File: src/rtl/mem_stress_pkg.sv
// Shared definitions for the memory stress driver.
//
// Contents:
//   state_t / ST_*       FSM state encoding (IDLE, REQ, RSP, DONE)
//   XS_SHIFT_A/B/C       xorshift32 shift amounts (13, 17, 5)
//   WRITE_BIT, ADDR_LSB,
//   WDATA_MSB            positions of the request fields in a PRNG word
//   xorshift32_next()    one xorshift32 step
package mem_stress_pkg;

  typedef logic [1:0] state_t;

  localparam state_t ST_IDLE = 2'd0;
  localparam state_t ST_REQ  = 2'd1;
  localparam state_t ST_RSP  = 2'd2;
  localparam state_t ST_DONE = 2'd3;

  localparam int unsigned XS_SHIFT_A = 13;
  localparam int unsigned XS_SHIFT_B = 17;
  localparam int unsigned XS_SHIFT_C = 5;

  // A PRNG word r maps to a request as:
  //   write = r[31], addr = r[16 +: ADDR_BITS], wdata = r[15:0]
  localparam int unsigned WRITE_BIT  = 31;
  localparam int unsigned ADDR_LSB   = 16;
  localparam int unsigned WDATA_MSB  = 15;
  localparam int unsigned WDATA_BITS = WDATA_MSB + 1;

  function automatic logic [31:0] xorshift32_next(input logic [31:0] x);
    logic [31:0] y;
    y = x;
    y = y ^ (y << XS_SHIFT_A);
    y = y ^ (y >> XS_SHIFT_B);
    y = y ^ (y << XS_SHIFT_C);
    return y;
  endfunction

endpackage

File: src/rtl/mem_stress_driver_prng.sv
// stress_prng: 32-bit xorshift32 generator.
//
// Ports:
//   clock    in   rising-edge clock
//   reset_n  in   asynchronous active-low reset; loads SEED (0 becomes 1)
//   advance  in   step the generator once this cycle
//   state    out  current 32-bit PRNG value
module stress_prng
  import mem_stress_pkg::*;
#(
  parameter logic [31:0] SEED = 32'd1
) (
  input  logic        clock,
  input  logic        reset_n,
  input  logic        advance,
  output logic [31:0] state
);

  // An all-zero xorshift state never leaves zero, so a zero seed is replaced.
  localparam logic [31:0] SEED_INIT = (SEED == 32'd0) ? 32'd1 : SEED;

  // NOTE: sequential state is assigned with <= so every flop samples
  // pre-edge values, independent of block ordering.
  always_ff @(posedge clock or negedge reset_n) begin
    if (!reset_n) begin
      state <= SEED_INIT;
    end else if (advance) begin
      state <= xorshift32_next(state);
    end
  end

endmodule

File: src/rtl/mem_stress_driver.sv
// mem_stress_driver: issues pseudo-random reads/writes to a memory under
// test, keeps a shadow copy of every written word and checks read data
// against it.
//
// Parameters: ADDR_BITS, NUM_OPS, SEED, TIMEOUT_CYCLES
// Optional response watchdog: define MEM_STRESS_TIMEOUT_EN.
//
// Ports:
//   clock, reset_n            clock / async active-low reset
//   start                     level; launches a run from IDLE
//   req_valid, req_ready      request handshake
//   req_write, req_addr,
//   req_wdata                 request payload (held while stalled)
//   rsp_valid, rsp_rdata      read response, one per accepted read
//   done, error, err_count,
//   op_count, first_err_addr,
//   timeout                   run status
module mem_stress_driver
  import mem_stress_pkg::*;
#(
  parameter int unsigned ADDR_BITS      = 5,
  parameter int unsigned NUM_OPS        = 32'd16777216,
  parameter logic [31:0] SEED           = 32'd1,
  parameter int unsigned TIMEOUT_CYCLES = 1024
) (
  input  logic                  clock,
  input  logic                  reset_n,
  input  logic                  start,
  output logic                  req_valid,
  input  logic                  req_ready,
  output logic                  req_write,
  output logic [ADDR_BITS-1:0]  req_addr,
  output logic [WDATA_BITS-1:0] req_wdata,
  input  logic                  rsp_valid,
  input  logic [WDATA_BITS-1:0] rsp_rdata,
  output logic                  done,
  output logic                  error,
  output logic [15:0]           err_count,
  output logic [31:0]           op_count,
  output logic [ADDR_BITS-1:0]  first_err_addr,
  output logic                  timeout
);

  localparam int unsigned DEPTH = 1 << ADDR_BITS;

  state_t                  state;
  logic [31:0]             prng_state;
  logic                    prng_advance;
  logic                    prng_unused;

  logic [WDATA_BITS-1:0]   shadow [DEPTH];
  logic [DEPTH-1:0]        written;

  logic                    wr_done;
  logic                    rd_handshake;
  logic                    rd_done;
  logic                    op_done;
  logic                    last_op;
  logic                    mismatch;
  logic                    tmo_hit;

  // The PRNG only steps when an op completes, so the payload is naturally
  // stable across stalls and still names the read address while in RSP.
  assign req_write = prng_state[WRITE_BIT];
  assign req_addr  = prng_state[ADDR_LSB +: ADDR_BITS];
  assign req_wdata = prng_state[WDATA_MSB:0];
  assign prng_unused = ^prng_state;

  assign req_valid = (state == ST_REQ);
  assign done      = (state == ST_DONE);

  assign wr_done      = req_valid && req_ready && req_write;
  assign rd_handshake = req_valid && req_ready && !req_write;
  assign rd_done      = (state == ST_RSP) && rsp_valid;
  assign op_done      = wr_done || rd_done;
  assign last_op      = op_done && (op_count == NUM_OPS - 1);
  assign mismatch     = rd_done && written[req_addr] && (rsp_rdata != shadow[req_addr]);

  assign prng_advance = ((state == ST_IDLE) && start) || op_done;

  stress_prng #(.SEED(SEED)) u_prng (
    .clock   (clock),
    .reset_n (reset_n),
    .advance (prng_advance),
    .state   (prng_state)
  );

  // NOTE: the shadow array has no reset; validity is tracked by the
  // resettable written[] bits, so the data can map onto plain RAM.
  always_ff @(posedge clock) begin
    if (wr_done) begin
      shadow[req_addr] <= req_wdata;
    end
  end

  always_ff @(posedge clock or negedge reset_n) begin
    if (!reset_n) begin
      state          <= ST_IDLE;
      written        <= '0;
      op_count       <= '0;
      err_count      <= '0;
      error          <= 1'b0;
      first_err_addr <= '0;
    end else begin
      case (state)
        ST_IDLE: if (start) state <= ST_REQ;
        ST_REQ: begin
          if (rd_handshake)  state <= ST_RSP;
          else if (last_op)  state <= ST_DONE;
        end
        ST_RSP: begin
          if (rsp_valid)     state <= last_op ? ST_DONE : ST_REQ;
          else if (tmo_hit)  state <= ST_DONE;
        end
        default: state <= ST_DONE;
      endcase

      if (wr_done) written[req_addr] <= 1'b1;
      if (op_done) op_count <= op_count + 32'd1;

      if (mismatch) begin
        // err_count never returns to zero, so zero means "no mismatch yet".
        if (err_count == 16'd0)     first_err_addr <= req_addr;
        if (err_count != 16'hFFFF)  err_count      <= err_count + 16'd1;
      end
      if (mismatch || tmo_hit) error <= 1'b1;
    end
  end

`ifdef MEM_STRESS_TIMEOUT_EN
  logic [31:0] tmo_cnt;

  // Fires in the TIMEOUT_CYCLES-th consecutive RSP cycle without a response.
  assign tmo_hit = (state == ST_RSP) && !rsp_valid && (tmo_cnt == TIMEOUT_CYCLES - 1);

  always_ff @(posedge clock or negedge reset_n) begin
    if (!reset_n) begin
      tmo_cnt <= '0;
      timeout <= 1'b0;
    end else begin
      if (rd_handshake)          tmo_cnt <= '0;
      else if (state == ST_RSP)  tmo_cnt <= tmo_cnt + 32'd1;
      if (tmo_hit)               timeout <= 1'b1;
    end
  end
`else
  assign tmo_hit = 1'b0;
  assign timeout = 1'b0;
`endif

endmodule

File: config.mk
export PLATFORM = ihp-sg13g2
export DESIGN_NAME = mem_stress_driver
export DESIGN_NICKNAME = d
export VERILOG_FILES = /design/src/rtl/mem_stress_pkg.sv /design/src/rtl/mem_stress_driver_prng.sv /design/src/rtl/mem_stress_driver.sv
export SDC_FILE = /design/constraint.sdc
export NUM_CORES = 1
export LEC_CHECK = 0
export ABC_AREA = 0
export BUFFER_PORTS_ARGS = -buffer_cell sg13g2_buf_2
export CAP_MARGIN = 20
export CORE_MARGIN = 30
export CORE_UTILIZATION = 60
export CTS_CLUSTER_SIZE = 8
export DETAILED_ROUTE_END_ITERATION = 7
export PLACE_DENSITY = 0.87
export SYNTH_ARGS = -nofsm -noshare
export SYNTH_HDL_FRONTEND = slang
export SYNTH_SLANG_ARGS = --single-unit
File: constraint.sdc
create_clock -name clock -period 2.81 [get_ports clock]
set_clock_uncertainty 0.1 [all_clocks]
set_input_delay 0 -clock clock [delete_from_list [all_inputs] [get_ports clock]]
set_output_delay 0 -clock clock [all_outputs]
set_load 0.01 [all_outputs]
File: ihp-sg13g2_excerpts/config.mk
# Some lines of ihp-sg13g2/config.mk
# The design's config.mk overrides what is set with ?=.
export DONT_USE_CELLS += \
sg13g2_lgcp_1 \
sg13g2_sighold \
sg13g2_slgcp_1 \
sg13g2_dfrbp_2
export IO_PLACER_V ?= Metal2
export IO_PLACER_H ?= Metal3
export MIN_ROUTING_LAYER    ?= Metal2
export MAX_ROUTING_LAYER    ?= Metal5
File: ihp-sg13g2_excerpts/tech.lef
# Some lines of ihp-sg13g2/lef/sg13g2_tech.lef
LAYER Metal2
  TYPE ROUTING ;
  DIRECTION VERTICAL ;
  PITCH 0.48 ;
  WIDTH 0.20 ;
END Metal2
LAYER Metal3
  TYPE ROUTING ;
  DIRECTION HORIZONTAL ;
  PITCH 0.42 ;
  WIDTH 0.20 ;
END Metal3
LAYER Metal4
  TYPE ROUTING ;
  DIRECTION VERTICAL ;
  PITCH 0.48 ;
  WIDTH 0.20 ;
END Metal4
LAYER Metal5
  TYPE ROUTING ;
  DIRECTION HORIZONTAL ;
  PITCH 0.42 ;
  WIDTH 0.20 ;
END Metal5
# Some lines of ihp-sg13g2/lef/sg13g2_stdcell.lef
SITE CoreSite
  CLASS CORE ;
  SIZE 0.48 BY 3.78 ;
END CoreSite
File: ihp-sg13g2_excerpts/setRC.tcl
# Some lines of ihp-sg13g2/setRC.tcl
# Resistance in kohm and capacitance in pF, per um of wire. Final timing uses extracted values instead.
set_layer_rc -layer Metal2 -resistance 2.53519E-03 -capacitance 1.69121E-04
set_layer_rc -layer Metal3 -resistance 1.54329E-03 -capacitance 1.82832E-04
set_layer_rc -layer Metal4 -resistance 6.31424E-04 -capacitance 1.66454E-04
set_layer_rc -layer Metal5 -resistance 6.84051E-04 -capacitance 8.57431E-05
set_wire_rc -signal -resistance 2.07259E-03 -capacitance 1.73072E-04
set_wire_rc -clock -resistance 2.48603E-03 -capacitance 1.44812E-04
File: ihp-sg13g2_excerpts/cells.lib
/* An excerpt, not the whole library; the values are those that the flow read. Cells: for some kinds
   of gate, the type with the most total area after synthesis of run 1. Some cells of the worst
   setup path after layout of run 1 are included. Some of that path's arcs have their delay table,
   in full. Further tables are examples, with their first few index points only. Everything else is
   left out. */
/* ihp-sg13g2/lib/sg13g2_stdcell_typ_1p20V_25C.lib */
library (sg13g2_stdcell_typ_1p20V_25C) {
  delay_model : table_lookup;
  capacitive_load_unit (1,pf);
  leakage_power_unit : "1pW";
  time_unit : "1ns";
  voltage_unit : "1V";
  input_threshold_pct_fall : 50;
  input_threshold_pct_rise : 50;
  nom_temperature : 25;
  nom_voltage : 1.2;
  output_threshold_pct_fall : 50;
  output_threshold_pct_rise : 50;
  slew_lower_threshold_pct_fall : 20;
  slew_lower_threshold_pct_rise : 20;
  slew_upper_threshold_pct_fall : 80;
  slew_upper_threshold_pct_rise : 80;
  operating_conditions (sg13g2_stdcell_typ_1p20V_25C) {
    process : 1;
    temperature : 25;
    voltage : 1.2;
  }
  power_lut_template (POWER_7x7ds1) {
    variable_1 : input_transition_time;
    variable_2 : total_output_net_capacitance;
  }
  lu_table_template (TIMING_DELAY_7x7ds1) {
    variable_1 : input_net_transition;
    variable_2 : total_output_net_capacitance;
  }
  power_lut_template (passive_POWER_7x1ds1) {
    variable_1 : input_transition_time;
  }
  cell (sg13g2_buf_1) {
    area : 7.2576;
    cell_leakage_power : 110.317;
    pin (X) {
      direction : "output";
      function : "A";
    }
    pin (A) {
      direction : "input";
      capacitance : 0.00226339;
    }
  }
  cell (sg13g2_dfrbpq_1) {
    area : 48.9888;
    cell_leakage_power : 510.516;
    pin (Q) {
      direction : "output";
      function : "IQ";
    }
    pin (CLK) {
      direction : "input";
      capacitance : 0.00276968;
      internal_power () {
        rise_power (passive_POWER_7x1ds1) {
          index_1 ("0.0186, 0.0966");
          values ( \
            "0.0110468, 0.0106605" \
          );
        }
      }
    }
    pin (D) {
      direction : "input";
      capacitance : 0.00141962;
    }
    pin (RESET_B) {
      direction : "input";
      capacitance : 0.00508666;
    }
    ff (IQ,IQN) {
      clear : "RESET_B'";
      clocked_on : "CLK";
      next_state : "D";
    }
  }
  cell (sg13g2_mux2_1) {
    area : 18.144;
    cell_leakage_power : 246.339;
    pin (X) {
      direction : "output";
      function : "(!S*A0)+(S*A1)";
      internal_power () {
        related_pin : "S";
        rise_power (POWER_7x7ds1) {
          index_1 ("0.0186, 0.0966, 0.174");
          index_2 ("0.001, 0.0234");
          values ( \
            "0.00907677, 0.00945737", \
            "0.00898543, 0.00934673", \
            "0.00895423, 0.00924473" \
          );
        }
      }
    }
    pin (A0) {
      direction : "input";
      capacitance : 0.00278055;
    }
    pin (A1) {
      direction : "input";
      capacitance : 0.00288461;
    }
    pin (S) {
      direction : "input";
      capacitance : 0.00505031;
    }
  }
  cell (sg13g2_nand3_1) {
    area : 9.072;
    cell_leakage_power : 87.1848;
    pin (Y) {
      direction : "output";
      function : "!(A*B*C)";
      timing () {
        related_pin : "C";
        timing_sense : negative_unate;
        timing_type : combinational;
        cell_rise (TIMING_DELAY_7x7ds1) {
          index_1 ("0.0186, 0.0966, 0.174, 0.3294, 0.6408, 1.263, 2.5074");
          index_2 ("0.001, 0.0234, 0.039, 0.0648, 0.108, 0.18, 0.3");
          values ( \
            "0.0313866, 0.0958941, 0.139441, 0.211636, 0.330721, 0.53022, 0.861751", \
            "0.0617536, 0.139592, 0.184045, 0.255866, 0.375537, 0.575159, 0.906614", \
            "0.0792797, 0.175198, 0.224006, 0.298042, 0.417999, 0.617091, 0.948859", \
            "0.102656, 0.231595, 0.291776, 0.376799, 0.503878, 0.705288, 1.03718", \
            "0.132787, 0.314283, 0.394878, 0.504831, 0.656829, 0.876483, 1.21634", \
            "0.167397, 0.421963, 0.536974, 0.685804, 0.887002, 1.15827, 1.54223", \
            "0.202573, 0.555001, 0.719473, 0.935239, 1.21367, 1.58174, 2.07117" \
          );
        }
      }
    }
    pin (A) {
      direction : "input";
      capacitance : 0.00287977;
    }
    pin (B) {
      direction : "input";
      capacitance : 0.00300949;
    }
    pin (C) {
      direction : "input";
      capacitance : 0.00297917;
    }
  }
  cell (sg13g2_nor4_2) {
    area : 21.7728;
    pin (Y) {
      direction : "output";
      function : "!(A+B+C+D)";
      timing () {
        related_pin : "D";
        timing_sense : negative_unate;
        timing_type : combinational;
        cell_rise (TIMING_DELAY_7x7ds1) {
          index_1 ("0.0186, 0.0966, 0.174, 0.3294, 0.6408, 1.263, 2.5074");
          index_2 ("0.001, 0.0468, 0.078, 0.1296, 0.216, 0.36, 0.6");
          values ( \
            "0.0622659, 0.339914, 0.524625, 0.829638, 1.33947, 2.18925, 3.60652", \
            "0.0865372, 0.365531, 0.550956, 0.856861, 1.36738, 2.21835, 3.6346", \
            "0.10441, 0.392836, 0.578081, 0.88404, 1.39485, 2.24543, 3.66182", \
            "0.129409, 0.45039, 0.636735, 0.941819, 1.453, 2.30386, 3.72115", \
            "0.166101, 0.55329, 0.753328, 1.06395, 1.57442, 2.42375, 3.84058", \
            "0.220015, 0.705173, 0.942359, 1.28658, 1.81679, 2.66525, 4.07752", \
            "0.301002, 0.919793, 1.21571, 1.63282, 2.23821, 3.14494, 4.57077" \
          );
        }
      }
    }
    pin (A) {
      direction : "input";
      capacitance : 0.00575888;
    }
    pin (B) {
      direction : "input";
      capacitance : 0.00571716;
    }
    pin (C) {
      direction : "input";
      capacitance : 0.00567206;
    }
    pin (D) {
      direction : "input";
      capacitance : 0.00553397;
    }
  }
  cell (sg13g2_xnor2_1) {
    area : 14.5152;
    cell_leakage_power : 194.767;
    pin (Y) {
      direction : "output";
      function : "!(A^B)";
      timing () {
        related_pin : "B";
        timing_sense : non_unate;
        timing_type : combinational;
        cell_fall (TIMING_DELAY_7x7ds1) {
          index_1 ("0.0186, 0.0966, 0.174, 0.3294, 0.6408, 1.263, 2.5074");
          index_2 ("0.001, 0.0234, 0.039, 0.0648, 0.108, 0.18, 0.3");
          values ( \
            "0.0417193, 0.137047, 0.201079, 0.306714, 0.483506, 0.778165, 1.26886", \
            "0.0675306, 0.173567, 0.238452, 0.344595, 0.521668, 0.816716, 1.30723", \
            "0.0833229, 0.204682, 0.272579, 0.380088, 0.557519, 0.852631, 1.3439", \
            "0.103702, 0.256029, 0.332223, 0.44697, 0.62826, 0.924057, 1.41522", \
            "0.127592, 0.335639, 0.429565, 0.561897, 0.759877, 1.06631, 1.56026", \
            "0.154377, 0.452272, 0.576103, 0.743953, 0.978479, 1.3217, 1.84264", \
            "0.190643, 0.607598, 0.784516, 1.01205, 1.31491, 1.73413, 2.3301" \
          );
        }
      }
    }
    pin (A) {
      direction : "input";
      capacitance : 0.00562179;
    }
    pin (B) {
      direction : "input";
      capacitance : 0.00508831;
    }
  }
}
**Yosys cells after proc, flatten, opt, wreduce, memory -nomap -nowiden**

Memories as Yosys holds them, arrays and structs flattened.
Index checks and enable logic that the tools add are counted.

- $add $sub $neg: 2
- $lt $le $gt $ge: 2
- Equal/unequal tests: 9
- Mux-type cells: 12
- Bitwise logic cells: 4
- Reduce and logical (&&, ||, !) cells: 17

Operators by type and width:

| cell | number |
|---|---|
| bitwise XOR 32 bit | 2 |
| adder 32 x 1 -> 32 bit, second input constant | 1 |
| == test 32 x 24 -> 1 bit, second input constant | 1 |
| OR 32 bit | 1 |
| bitwise XOR 32 x 15 -> 32 bit | 1 |
| adder 16 x 1 -> 16 bit, second input constant | 1 |
| zero test 16 bit | 1 |
| != test 16 bit | 1 |
| != test 16 bit, second input constant | 1 |
| 2-to-1 mux 2 bit | 5 |
| logical AND 1 bit | 9 |
| < comparator 5 x 6 -> 1 bit, second input constant | 1 |
| case mux 2 bit (3 select lines) | 1 |
| binary-select mux 1 bit (select 5 bit) | 1 |
| demux 1 bit (select 5 bit) | 1 |
| greater-or-equal comparator 5 x 1 -> 1 bit, second input constant | 1 |
| == test 2 bit, second input constant | 2 |
| 2-to-1 mux 1 bit | 4 |
| != test 2 bit, second input constant | 2 |
| AND reduction 2 bit | 2 |
| != test 3 x 1 -> 1 bit, second input constant | 1 |
| AND reduction 3 bit | 1 |
| == test 2 x 1 -> 1 bit, second input constant | 1 |
| zero test 2 bit | 1 |
| 2 further kinds | 3 |

- Flip-flop bits (word level): 120
- Memory bits (writable): 512
- Bits of input ports: 21
- Output and inout bits: 79
- Logic and storage cells: 54
- Memories: 1

Memories:

| memory | words | width | rd ports | clocked after memory_dff | wr ports | RTL line | RTL |
|---|---|---|---|---|---|---|---|
| shadow | 32 | 16 | 1 | 0 | 1 | mem_stress_driver.sv:51 | `logic [WDATA_BITS-1:0] shadow [DEPTH];` |

**Depth between registers and ports, before layout**

Gate-level depths: netlist of run 1.

- Depth after elaboration: 8
- Depth in mapped cells: 15
- Mapped depth without buffers: 9

**Hierarchy**

From an unflattened synthesis of run 1, not the netlist that was laid out.

- Cell total of the unflattened synthesis: 2416
- Area, all modules: 55515.2 sq um

By module, submodules not included:

| module | times used | cells each | area each (sq um) | sequential area each (sq um) |
|---|---|---|---|---|
| mem_stress_driver | 1 | 2252 | 52251.1 | 29393.3 |
| stress_prng | 1 | 164 | 3264.1 | 1567.6 |

**Worst setup path after synthesis of run 1**

OpenSTA, ideal clock, no wires.

- Path kind: reg-to-reg
- From: register u_prng.state[16]
- To: register first_err_addr[2]
- Library setup time: 123 ps
- Arrival time: 1768 ps
- Data required time: 2587 ps
- Slack: 819 ps
- Stages on the path, launching flop included: 15
- Buffers on the path: 5
- Period minus slack after synthesis: 1991 ps
- Path through: dfrbpq_1 -> buf_2 -> buf_2 -> buf_4 -> mux2_1 -> nand2_1 -> nand4_1 -> nor4_1 -> xnor2_1 -> nor4_1 -> nand4_1 -> buf_2 -> nand3_1 -> buf_2 -> mux2_1

- Cells in the longest elaborated chain, start to end: 5
- Elaborated cells on any way between the ends: 7
- Those cells by class: eq/ne: 1; mux: 2; reduce/logical: 3; memory: 1

Ends and longest elaborated chain:

| what | RTL line | RTL |
|---|---|---|
| from (decl) | mem_stress_driver_prng.sv:16 | `output logic [31:0] state` |
| from (signal assigned) | mem_stress_driver_prng.sv:28 | `state <= xorshift32_next(state);` |
| parallel branches: the longest is 3 deep, another holds memory read (32 x 16 bit) | - |  |
| logical AND 1 bit * | mem_stress_driver.sv:77 | `assign mismatch = rd_done && written[req_addr] && (rsp_rdata != shadow[req_addr]);` |
| AND reduction 2 bit (no source line) * | - |  |
| to (signal assigned) | mem_stress_driver.sv:123 | `if (err_count == 16'd0) first_err_addr <= req_addr;` |
| to (decl) | mem_stress_driver.sv:40 | `output logic [ADDR_BITS-1:0] first_err_addr,` |

Every way passes the cells marked *. The select of a mux whose other input is x is not followed.
A chain may end at the register's enable or synchronous reset.

**Final worst setup path of run 1**

- From: register u_prng.state[16]
- To: register first_err_addr[0]

- Cells in the longest elaborated chain, start to end: 5
- Elaborated cells on any way between the ends: 7
- Those cells by class: eq/ne: 1; mux: 2; reduce/logical: 3; memory: 1

Ends and longest elaborated chain:

| what |
|---|
| parallel branches: the longest is 5 deep, another holds memory read (32 x 16 bit) |

Parallel ways; which one is timed is not known. The select of a mux whose other input is x is not followed.

**Use of the excerpt's cells after synthesis of run 1**

Instances and area:

| cell | number | area of all instances (sq um) |
|---|---|---|
| dfrbpq_1 | 632 | 30960.9 |
| mux2_1 | 762 | 13825.7 |
| nand3_1 | 240 | 2177.3 |
| xnor2_1 | 131 | 1901.5 |
| buf_1 | 160 | 1161.2 |
| nor4_2 | 2 | 43.5 |
| types not in the excerpt (28) | 531 | 5301.7 |
| total | 2458 | 55371.9 |

**Cell delays on the worst setup path of the routed design of run 1**

Extracted parasitics: loads include the wires, and delays are computed at the effective capacitance, not at the whole load.

- Path kind: reg-to-reg
- Launch clock arrival: 0.3325 ns

Arc by arc:

| cell | arc | edge in and out | input wire delay (ns) | input slew (ns) | load capacitance (pF) | cell delay (ns) | output arrival (ns) |
|---|---|---|---|---|---|---|---|
| dfrbpq_2 | CLK to Q | rise to rise | 0.0000 | 0.0239 | 0.0387 | 0.2288 | 0.5613 |
| buf_8 | A to X | rise to rise | 0.0006 | 0.0887 | 0.0536 | 0.1102 | 0.6720 |
| buf_2 | A to X | rise to rise | 0.0019 | 0.0412 | 0.0514 | 0.1430 | 0.8170 |
| buf_2 | A to X | rise to rise | 0.0016 | 0.1113 | 0.0390 | 0.1570 | 0.9756 |
| mux2_1 | S to X | rise to fall | 0.0006 | 0.0896 | 0.0250 | 0.2383 | 1.2144 |
| nand3_1 | C to Y | fall to rise | 0.0008 | 0.0950 | 0.0062 | 0.0790 | 1.2942 |
| nand4_1 | B to Y | rise to fall | 0.0001 | 0.0573 | 0.0139 | 0.1879 | 1.4822 |
| nor4_2 | A to Y | fall to rise | 0.0003 | 0.1816 | 0.0078 | 0.1961 | 1.6785 |
| xnor2_1 | B to Y | rise to fall | 0.0001 | 0.1523 | 0.0250 | 0.2023 | 1.8810 |
| nor4_2 | D to Y | fall to rise | 0.0008 | 0.1599 | 0.0225 | 0.2356 | 2.1173 |
| nand4_1 | A to Y | rise to fall | 0.0008 | 0.2480 | 0.0259 | 0.3516 | 2.4696 |
| buf_4 | A to X | fall to fall | 0.0010 | 0.3248 | 0.0226 | 0.1753 | 2.6458 |
| nand3_1 | A to Y | fall to rise | 0.0003 | 0.0438 | 0.0319 | 0.1267 | 2.7729 |
| mux2_1 | S to X | rise to fall | 0.0006 | 0.1642 | 0.0051 | 0.2025 | 2.9760 |

- Arrival time: 2.9761 ns
- Data required time: 2.9282 ns
- Slack: -0.0479 ns

==> results.cfg, run 1 <==
[clocking]
clock_path_buffers = 3
numClockSinks = 632
cts_inserted_buffers = 96
cts_root_buffer = buf_16
clkLatencyLatePin_ns = 0.34
cts_tree = done
htreeDepth = 4
clk_pin_slew_worst_paths_ns = 0.02

[floorplanning]
fp.dieH_um = 364
initial_utilization_pct = 60.4
taps = 0
dieWidth_um = 364
core-area_um2 = 91700
die-area_um2 = 132000
io_pins = 100
placementRows = 80

[global_route]
grt_max_degree = 17
overflow = 0
grt_usage_pct = 11.9
antenna_found_initial = 0
grt_pass1_vias = 22100
grt_pass1_wl_um = 180000

[outcome]
outcome = finished, violations left
violations = fanout limit, setup timing

[sta]
whs_ns = 0.107
relSlewSlack_pct = 72.2
fin_crit_ns = 2.86
max_freq_mhz = 350
tightestPinTransition_ns = 0.696
tns_ns = -0.416
rsz0062_at_grt = yes
worst_slack_ns = -0.0479
drv_fanout = 1
hold_violations = 0
slew_viol_final = 0
fin_crit_sh_pct = 102
finalSetupViolCount = 14

[routing]
drc_errors = 0
via_per_inst = 6.67
num_vias = 21700
ant_nets = 0
wl_metal2_um = 63800
routed_wl_um = 124000
drt-initial-drc-count = 1613
wire_per_inst_um = 38.0
dr.pass1.iters = 7
metal4WireLength_um = 8260
dr_wl_metal3_um = 51400

[layout]
fin_area_um2 = 65600
fin_nets = 3280
n_antenna_cell = 0
final_util_pct = 71.5
syn2layout_area_growth_pct = 18.5
final_layout_size_suffix_gt1_share_pct = 9.82
fin_cells = 3258

[pwr]
vdd_drop_max_mv = 9.01
powerDensity_nw_per_um2 = 538
p_leak_nw = 2160

[worst_setup_path]
slowest_stage = nand4_1
critPathMaxStageDelay_ns = 0.35
criticalPathCategory = reg -> reg
arrival_ns = 2.98
worstSetupEndpointType = register
crit_path_start_kind = register
crit_fanout = 6
cp_cell_sequence = buf_8 > buf_2 > buf_2 > mux2_1 > nand3_1 > nand4_1 > nor4_2 > xnor2_1 > nor4_2 > nand4_1 > buf_4 > nand3_1 > mux2_1
worstPathRequired_ns = 2.93

[yosys]
synth.distinct_cells = 34
synth-seq-cells = 632
avgSynthCellArea_um2 = 22.5
syn_area_um2 = 55400
ys.warnings.count = 1
syn_inst = 2458
seq_area_frac_synth_pct = 55.9

[placement]
placed_area_um2 = 60500
portBuffers = 98
dp_hpwl_um = 90600
place.gp.congestion = 0.504
placedCellCount = 3134

[flow_run]
drv_cap = 0

[min_path]
hp-class = in -> reg
[metal layers]
layer	share of wire [%]	up-vias	GRT usage, %
Metal5	0.24	-	0
Metal2	52	10500	29.7
Metal4	6.7	32	1.18
Metal3	42	1018	18.0
Metal1	-	10200	-
[worst max-delay path: cells and delay by family (launching register included)]
| family | cells | cell delay (ns) |
|---|---|---|
| XOR/XNOR | 1 | 0.20 |
| multiplexers | 2 | 0.44 |
| buffers and inverters | 4 | 0.59 |
| flip-flops | 1 | 0.23 |
| AND/OR/NAND/NOR | 6 | 1.19 |
[area by class of cell]
| class | instances | area, µm² |
|---|---|---|
| clock buffer | 97 | 4400 |
| fill | 3560 | 26100 |
| inverter | 9 | 49.0 |
| multi-input combinational | 1531 | 22000 |
| sequential | 632 | 31000 |
| tie | 513 | 3720 |
| timing repair buffer | 476 | 4450 |
[path summary, 6_finish.rpt]
path | to | depth (start not counted) | slack, ns | from
worst max-delay path | first_err_addr[0] | 13 | -0.05 | u_prng.state[16]
worst min-delay path | u_prng.state[28] | 6 | 0.11 | start
worst max register to register | first_err_addr[0] | 13 | -0.05 | u_prng.state[16]
worst min register to register | shadow[24][0] | 2 | 0.18 | shadow[24][0]
max in group asynchronous | written[27] | 5 | 1.59 | reset_n
min in group asynchronous | op_count[15] | 2 | 0.18 | reset_n
[sequential cells by signal, summed over array words and instances (netlist names)]
| name | cells |
|---|---|
| first_err_addr | 5 |
| state | 2 |
| op_count | 32 |
| err_count | 16 |
| u_prng.state | 32 |
| written | 32 |
| shadow | 512 |
| error | 1 |
[synthesized netlist by cell type]
master    number  share of area [%]
a221oi_1       1              0.026
nand2_1      106                1.4
nor2b_1        9               0.15
buf_1        160                2.1
nand2b_1      24               0.39
xor2_1        20               0.52
nand2_2        1              0.020
and4_1         6               0.16
o21ai_1       19               0.31
buf_2        100                1.6
nor3_1         3              0.049
a21o_1         1              0.023
nand4_1       90                1.8
buf_4         22               0.58
and2_1        18               0.29
a21oi_1        3              0.049
tielo          1              0.013
or2_1         17               0.28
and3_1         3              0.069
nand3b_1       1              0.023
nor4_2         2              0.079
nor2_1        35               0.46
buf_8          2              0.085
nand3_1      240                3.9
nor4_1        28               0.55
nor3_2         1              0.029
mux2_1       762                 25
nand2b_2       1              0.026
inv_1          9              0.088
dfrbpq_1     632                 56
nor2_2         1              0.020
tiehi          1              0.013
xnor2_1      131                3.4
mux4_1         8               0.55
[stage by stage]
step | power (mW) | setup slack (ns)
finish | 35.3 | -0.0479
detailed placement | 26.9 | -0.517
global route | 36.3 | -0.103
global placement | 26.5 | -0.471
floorplan | 24.1 | 0.819
CTS | 34.8 | 0.00386
[report_power, final]
group | internal (mW) | switching (mW)
Sequential | 16.8 | 1.46
Combinational | 4.75 | 4.63
Clock | 5.01 | 2.65
[cells in the final DEF (no fill, tap or decap), types with 19 or more instances in the layout]
master	synthesis	layout
buf_8	2	24
nand2_1	106	106
xnor2_1	131	131
o21ai_1	19	19
nand2b_1	24	24
buf_16	0	101
dfrbpq_1	632	627
nor2_1	35	35
xor2_1	20	20
tiehi	1	512
nand4_1	90	90
nand3_1	240	240
buf_2	100	155
mux2_1	762	762
nor4_1	28	21
buf_1	160	271
[cells by family (layout without fill, tap and decap cells)]
logic type / after synthesis / count (layout) / synth area share (%)
other: 2 / 513 / 0.0262
muxes: 770 / 770 / 25.5
xor gates and xnor gates: 151 / 151 / 3.96
buffers and inverters: 293 / 582 / 4.49
and+or+nand+nor: 586 / 586 / 9.69
DFF: 632 / 632 / 55.9
AOI/OAI and AO/OA: 24 / 24 / 0.410
[repair_timing]
| action | 4_1_cts | 5_1_grt |
|---|---|---|
| setup buffers | 4 | 18 |
| hold endpoints to repair | 21 | 0 |
| hold buffers | 5 | 0 |
| endpoints found under the setup margin | 22 | 22 |
| resized for setup | 41 | 32 |
| pin swaps | 9 | 12 |
Note: power is estimated with default switching activity, not from simulation.
==> inputs of run 2 (changes only) <==
Settings changed: CORE_ASPECT_RATIO set to 1.75, SYNTH_HIERARCHICAL set to 1.
==> results.cfg, run 2 <==
[outcome]
outcome = finished, violations left
violations = fanout limit

[global_route]
overflow = 0
antenna_found_initial = 0
grt_max_degree = 17
grt_usage_pct = 12.0
grt_pass1_wl_um = 181000
grt_pass1_vias = 21700

[routing]
ant_nets = 0
dr.pass1.iters = 5
wire_per_inst_um = 38.9
routed_wl_um = 126000
drt-initial-drc-count = 1971
via_per_inst = 6.89
num_vias = 22300
drc_errors = 0

[sta]
slew_viol_final = 0
max_freq_mhz = 358
drv_fanout = 1
fin_crit_sh_pct = 99.3
relSlewSlack_pct = 76.6
fin_crit_ns = 2.79
finalSetupViolCount = 0
hold_violations = 0
tightestPinTransition_ns = 0.587

[layout]
final_layout_size_suffix_gt1_share_pct = 10.3
top_register = shadow
n_antenna_cell = 0
final_cell_mix = 784 x mux2_1, 631 x dfrbpq_1, 512 x tiehi, 263 x buf_1, 246 x nand3_1
fin_nets = 3263
syn2layout_area_growth_pct = 17.9
fin_cells = 3241
fin_area_um2 = 65500
final_common_cell = mux2_1
largest_reg_flops = 512

[yosys]
syn_area_um2 = 55500
synth_common_cells = 786 x mux2_1, 632 x dfrbpq_1, 246 x nand3_1
synth.most_common_cell = mux2_1
seq_area_frac_synth_pct = 55.8
synth_area_leaders = dfrbpq_1 56%, mux2_1 26%, nand3_1 4.0%
ys.flop_type = dfrbpq_1
yosys.area_share.simple_pct = 9.34
synth_comb_area_leader = multiplexers
synth_top_area_share_pct = 55.8
synth_compound_area_share_pct = 0.147
synth-xor-area-share_pct = 3.71
syn_inst = 2416
synth.distinct_cells = 34
muxShareOfSynthArea_pct = 26.4
synth-seq-cells = 632
ys.warnings.count = 4
post-synth-top-area-cell = dfrbpq_1
avgSynthCellArea_um2 = 23.0

[clocking]
cts_inserted_buffers = 96
clock_path_buffers = 3
cts_root_buffer = buf_16
numClockSinks = 632
cts_tree = done
clkLatencyLatePin_ns = 0.33
clk_pin_slew_worst_paths_ns = 0.02
htreeDepth = 4

[floorplanning]
placementRows = 106
taps = 0
fp.dieH_um = 462
die-area_um2 = 134000
io_pins = 100
core-area_um2 = 91900
initial_utilization_pct = 60.4
dieWidth_um = 290

[pwr]
p_leak_nw = 2180
p_sw_share_pct = 23.4
power_frac_comb_pct = 20.9
powerDensity_nw_per_um2 = 405
power.switching_mw = 6.21
vdd_drop_max_mv = 5.86
p_clk_share_pct = 28.9
intPower_mw = 20.3
seqPwrFrac_pct = 50.1

[worst_setup_path]
criticalPathCategory = reg -> reg
worstPathRequired_ns = 2.91
crit_path_start_kind = register
worstSetupEndpointType = register
r2r-start = u_prng/state[20]
reg2reg_setup_slack_ns = 0.02
reg2reg_to = err_count[3]
r2r_cells = 14
crit_fanout = 8
arrival_ns = 2.89

[min_path]
worstHoldStart = start
holdPathStages = 5
hp-class = in -> reg
min_to = u_prng/state[26]

[placement]
place.gp.congestion = 0.558
placed_area_um2 = 60700
portBuffers = 98
dp_hpwl_um = 94800
placedCellCount = 3135

[flow_run]
drv_cap = 0
## run 2: cell type report
class | count | area, µm²
inverters | 10 | 54.4
clock buffers | 97 | 4400
fillers | 3543 | 26500
tie cells | 513 | 3720
multi-input cells | 1510 | 22100
flip-flops and latches | 632 | 31000
repair buffers | 479 | 4230
## run 2: worst max-delay path, stage by stage (launching register included)
cell	delay (ns)
dfrbpq_1	0.26
buf_1	0.17
nor2_2	0.13
buf_2	0.18
buf_1	0.16
nand3_1	0.07
nand4_1	0.16
nor4_1	0.27
xor2_1	0.19
nand4_1	0.17
nor4_2	0.38
buf_8	0.19
buf_8	0.08
nor3_1	0.06
xor2_1	0.10
## run 2: worst max-delay path by stage
stage | slack, ns | from | end
floorplan | 0.70 | u_prng/state[16] | err_count[7]
global placement | -0.005 | u_prng/state[16] | err_count[8]
detailed placement | -0.04 | u_prng/state[16] | err_count[3]
CTS | 0.002 | u_prng/state[20] | err_count[3]
global route | -0.02 | u_prng/state[20] | err_count[6]
finish | 0.02 | u_prng/state[20] | err_count[3]
## run 2: cell families (layout without fill, tap and decap cells)
group,Yosys count,count (layout)
multiplexers,796,796
XOR/XNOR,142,142
flip-flops,632,632
other,2,513
AO/OA/AOI/OAI,8,8
buffers and inverters,272,586
AND/OR/NAND/NOR,564,564
## run 2: power by group through the flow
| stage | registers (mW) | clock network (mW) | logic, mW |
|---|---|---|---|
| 2_1_floorplan | 13.3 | 0 | 3.73 |
| 3_3_place_gp | 13.3 | 0 | 5.12 |
| 3_5_place_dp | 13.4 | 0 | 5.26 |
| 4_1_cts | 13.3 | 7.62 | 5.31 |
| 5_1_grt | 13.3 | 7.92 | 5.82 |
| 6_report | 13.3 | 7.66 | 5.55 |
## run 2: routing by layer
| layer | global-route usage, % | routed length, µm | part of all wire [%] |
|---|---|---|---|
| Metal5 | 0 | 230 | 0.18 |
| Metal4 | 1.94 | 12300 | 9.8 |
| Metal3 | 16.0 | 47700 | 38 |
| Metal2 | 31.8 | 65900 | 52 |
## run 2: stage by stage
stage / setup TNS [ns] / utilization [%] / setup WS (ns) / power [mW] / hold slack, ns
after floorplan: 0 / - / 0.697 / 17.0 / -0.00299
after global placement: -0.0112 / 66.0 / -0.00464 / 18.5 / 0.137
after detailed placement: -0.279 / 66.0 / -0.0411 / 18.6 / 0.148
after CTS: 0 / 71.0 / 0.00242 / 26.2 / 0.0858
after global routing: -0.0297 / 71.2 / -0.0188 / 27.1 / 0.122
final: 0 / 71.2 / 0.0197 / 26.5 / 0.157
## run 2: what timing repair did
item | CTS | global route
cloned | 0 | 0
hold buffers | 5 | 0
resized for setup | 6 | 44
endpoints found under the setup margin | 22 | 23
endpoints found under the hold margin | 21 | 0
setup buffers | 0 | 4
pin swaps | 1 | 12
==> inputs of run 3 (changes only) <==
Settings changed: ABC_AREA 0 to 1.
==> results.cfg, run 3 <==
[sta]
finalSetupViolCount = 0
relSlewSlack_pct = 78.4
hold_violations = 0
whs_ns = 0.185
worst_slack_ns = 0.108
max_freq_mhz = 370
drv_fanout = 1
slew_viol_final = 0
tightestPinTransition_ns = 0.542
fin_crit_sh_pct = 96.1
fin_crit_ns = 2.70

[yosys]
ys.flop_type = dfrbpq_1
synth.most_common_cell = nand2_1
synth-seq-cells = 632
syn_area_um2 = 55500
seq_area_frac_synth_pct = 55.8
synth_top_area_share_pct = 55.8
synth_common_cells = 1101 x nand2_1, 632 x dfrbpq_1, 521 x o21ai_1
post-synth-top-area-cell = dfrbpq_1
syn_inst = 3603
ys.warnings.count = 4
synth_area_leaders = dfrbpq_1 56%, nand2_1 14%, o21ai_1 8.5%
avgSynthCellArea_um2 = 15.4
synth.distinct_cells = 31

[global_route]
antenna_found_initial = 1
grt_usage_pct = 12.2
grt_pass1_vias = 25600
grt_pass1_wl_um = 190000
grt_max_degree = 17
overflow = 0

[layout]
n_antenna_cell = 0
final_cell_mix = 1097 x nand2_1, 631 x dfrbpq_1, 521 x o21ai_1, 512 x tiehi, 370 x buf_1
largest_reg_flops = 512
final_layout_size_suffix_gt1_share_pct = 6.75
fin_nets = 4484
top_register = shadow
fin_cells = 4462
syn2layout_area_growth_pct = 18.5
final_common_cell = nand2_1

[worst_setup_path]
cp_common_cell = nand2_1
r2r-start = u_prng/state[16]
critPathMaxStageDelay_ns = 0.23
cp_cell_sequence = nand2_1 > buf_8 > buf_2 > buf_1 > buf_2 > buf_1 > nor2b_1 > a21oi_1 > nand2_1 > nand2_1 > nand2_1 > nor2_1 > nand2_1 > nand2_1 > nand2_1 > nor2_1 > nand2_1 > nor2_1 > nand2_1 > buf_1 > buf_1 > nand4_1 > nand2_1
arrival_ns = 2.81
crit_path_start_kind = register
criticalPathCategory = reg -> reg
crit_buf_inv = 7
worstSetupEndpointType = register
crit_fanout = 8
cp_top_family = simple AND/OR/NAND/NOR gates
cp-startpoint = u_prng/state[16]
worstPathRequired_ns = 2.92
slowest_stage = dfrbpq_1

[clocking]
clkLatencyLatePin_ns = 0.34
clock_path_buffers = 3
cts_root_buffer = buf_16
cts.repair_timing.setup_buffer_count = 0
clk_pin_slew_worst_paths_ns = 0.02
cts_tree = done
cts_inserted_buffers = 96
numClockSinks = 632
htreeDepth = 4

[min_path]
worstHoldStart = shadow[27][3]
hp-class = reg -> reg

[flow_run]
drv_cap = 0

[floorplanning]
initial_utilization_pct = 60.4
fp.dieH_um = 462
placementRows = 106
taps = 0
dieWidth_um = 290
io_pins = 100
die-area_um2 = 134000
core-area_um2 = 91900

[outcome]
violations = fanout limit
outcome = finished, violations left

[placement]
place.gp.congestion = 0.535
post-place-ws_ns = 0.160
dp_hpwl_um = 98200
portBuffers = 98
placedCellCount = 4359

[pwr]
vdd_drop_max_mv = 12.0
p_leak_nw = 2070
finalPower_mw = 32.6
powerDensity_nw_per_um2 = 495

[routing]
drt-initial-drc-count = 2538
dr.pass1.iters = 5
drc_errors = 0
routed_wl_um = 128000
ant_nets = 0
via_per_inst = 6.22
wire_per_inst_um = 28.7
num_vias = 27800
-- run 3: cell types whose count changed after synthesis, sizes merged, moves of 29 or more --
cell / change
nor2: +189
nor2b: +234
mux2: -786
nand4: -55
a22oi: +61
nand3: -148
a21oi: +122
buf: +33
o21ai: +517
inv: +110
nand2: +1020
xor2: -29
-- run 3: power breakdown --
part           total [mW]  internal (mW)  switching (mW)
sequential           17.0           15.9            1.11
combinational        7.94           2.80            5.13
clock                7.66           5.01            2.64
total                32.6           23.7            8.88
-- run 3: per-stage QoR --
step	area [µm²]	utilization, %	TNS (ns)
after global placement	61200	66.6	0
after detailed placement	61200	66.6	0
after global routing	65800	71.5	-0.0324
final	65800	71.5	0
after CTS	65700	71.5	0
after floorplan	59200	-	0
-- run 3: worst reg2reg max path: cells and delay by family, from the launching register on --
family                 cells  stage delay, ns
AO/OA/AOI/OAI              1            0.10
buffers and inverters      7            0.92
AND/OR/NAND/NOR           15            1.25
flip-flops                 1            0.23
-- run 3: worst paths after layout --
check | to | slack (ns) | depth (start not counted)
setup reg to reg | err_count[8] | 0.11 | 23
setup / recovery | err_count[8] | 0.11 | 23
max in group asynchronous | err_count[11] | 1.53 | 5
hold reg to reg | shadow[27][3] | 0.18 | 2
min in group asynchronous | op_count[16] | 0.20 | 2
hold / removal | shadow[27][3] | 0.18 | 2
-- run 3: cell type report --
type | count | area, µm²
Multi-Input combinational cell | 2554 | 21500
Clock buffer | 97 | 4400
Inverter | 120 | 671
Tie cell | 513 | 3720
Sequential cell | 632 | 31000
Fill cell | 3979 | 26200
Timing Repair Buffer | 546 | 4490
-- run 3: kinds of logic after synthesis --
family	Yosys count	synth area share [%]
AO/OA/AOI/OAI	706	11.7
buffers and inverters	415	5.51
flip-flops	632	55.8
XOR/XNOR	87	2.27
other	2	0.0261
AND/OR/NAND/NOR	1761	24.7
-- run 3: repair_timing --
action | CTS | global route
hold buffers | 6 | 0
resized for setup | 0 | 14
endpoints found under the hold margin | 13 | 0
setup endpoints to repair | 0 | 11
-- run 3: per-layer routing --
| metal | wire length, µm | GRT usage, % | vias to the layer above |
|---|---|---|---|
| Metal5 | 96 | 0 | - |
| Metal4 | 15400 | 1.77 | 25 |
| Metal3 | 48000 | 16.1 | 1673 |
| Metal2 | 64300 | 32.7 | 12700 |
| Metal1 | - | - | 13300 |
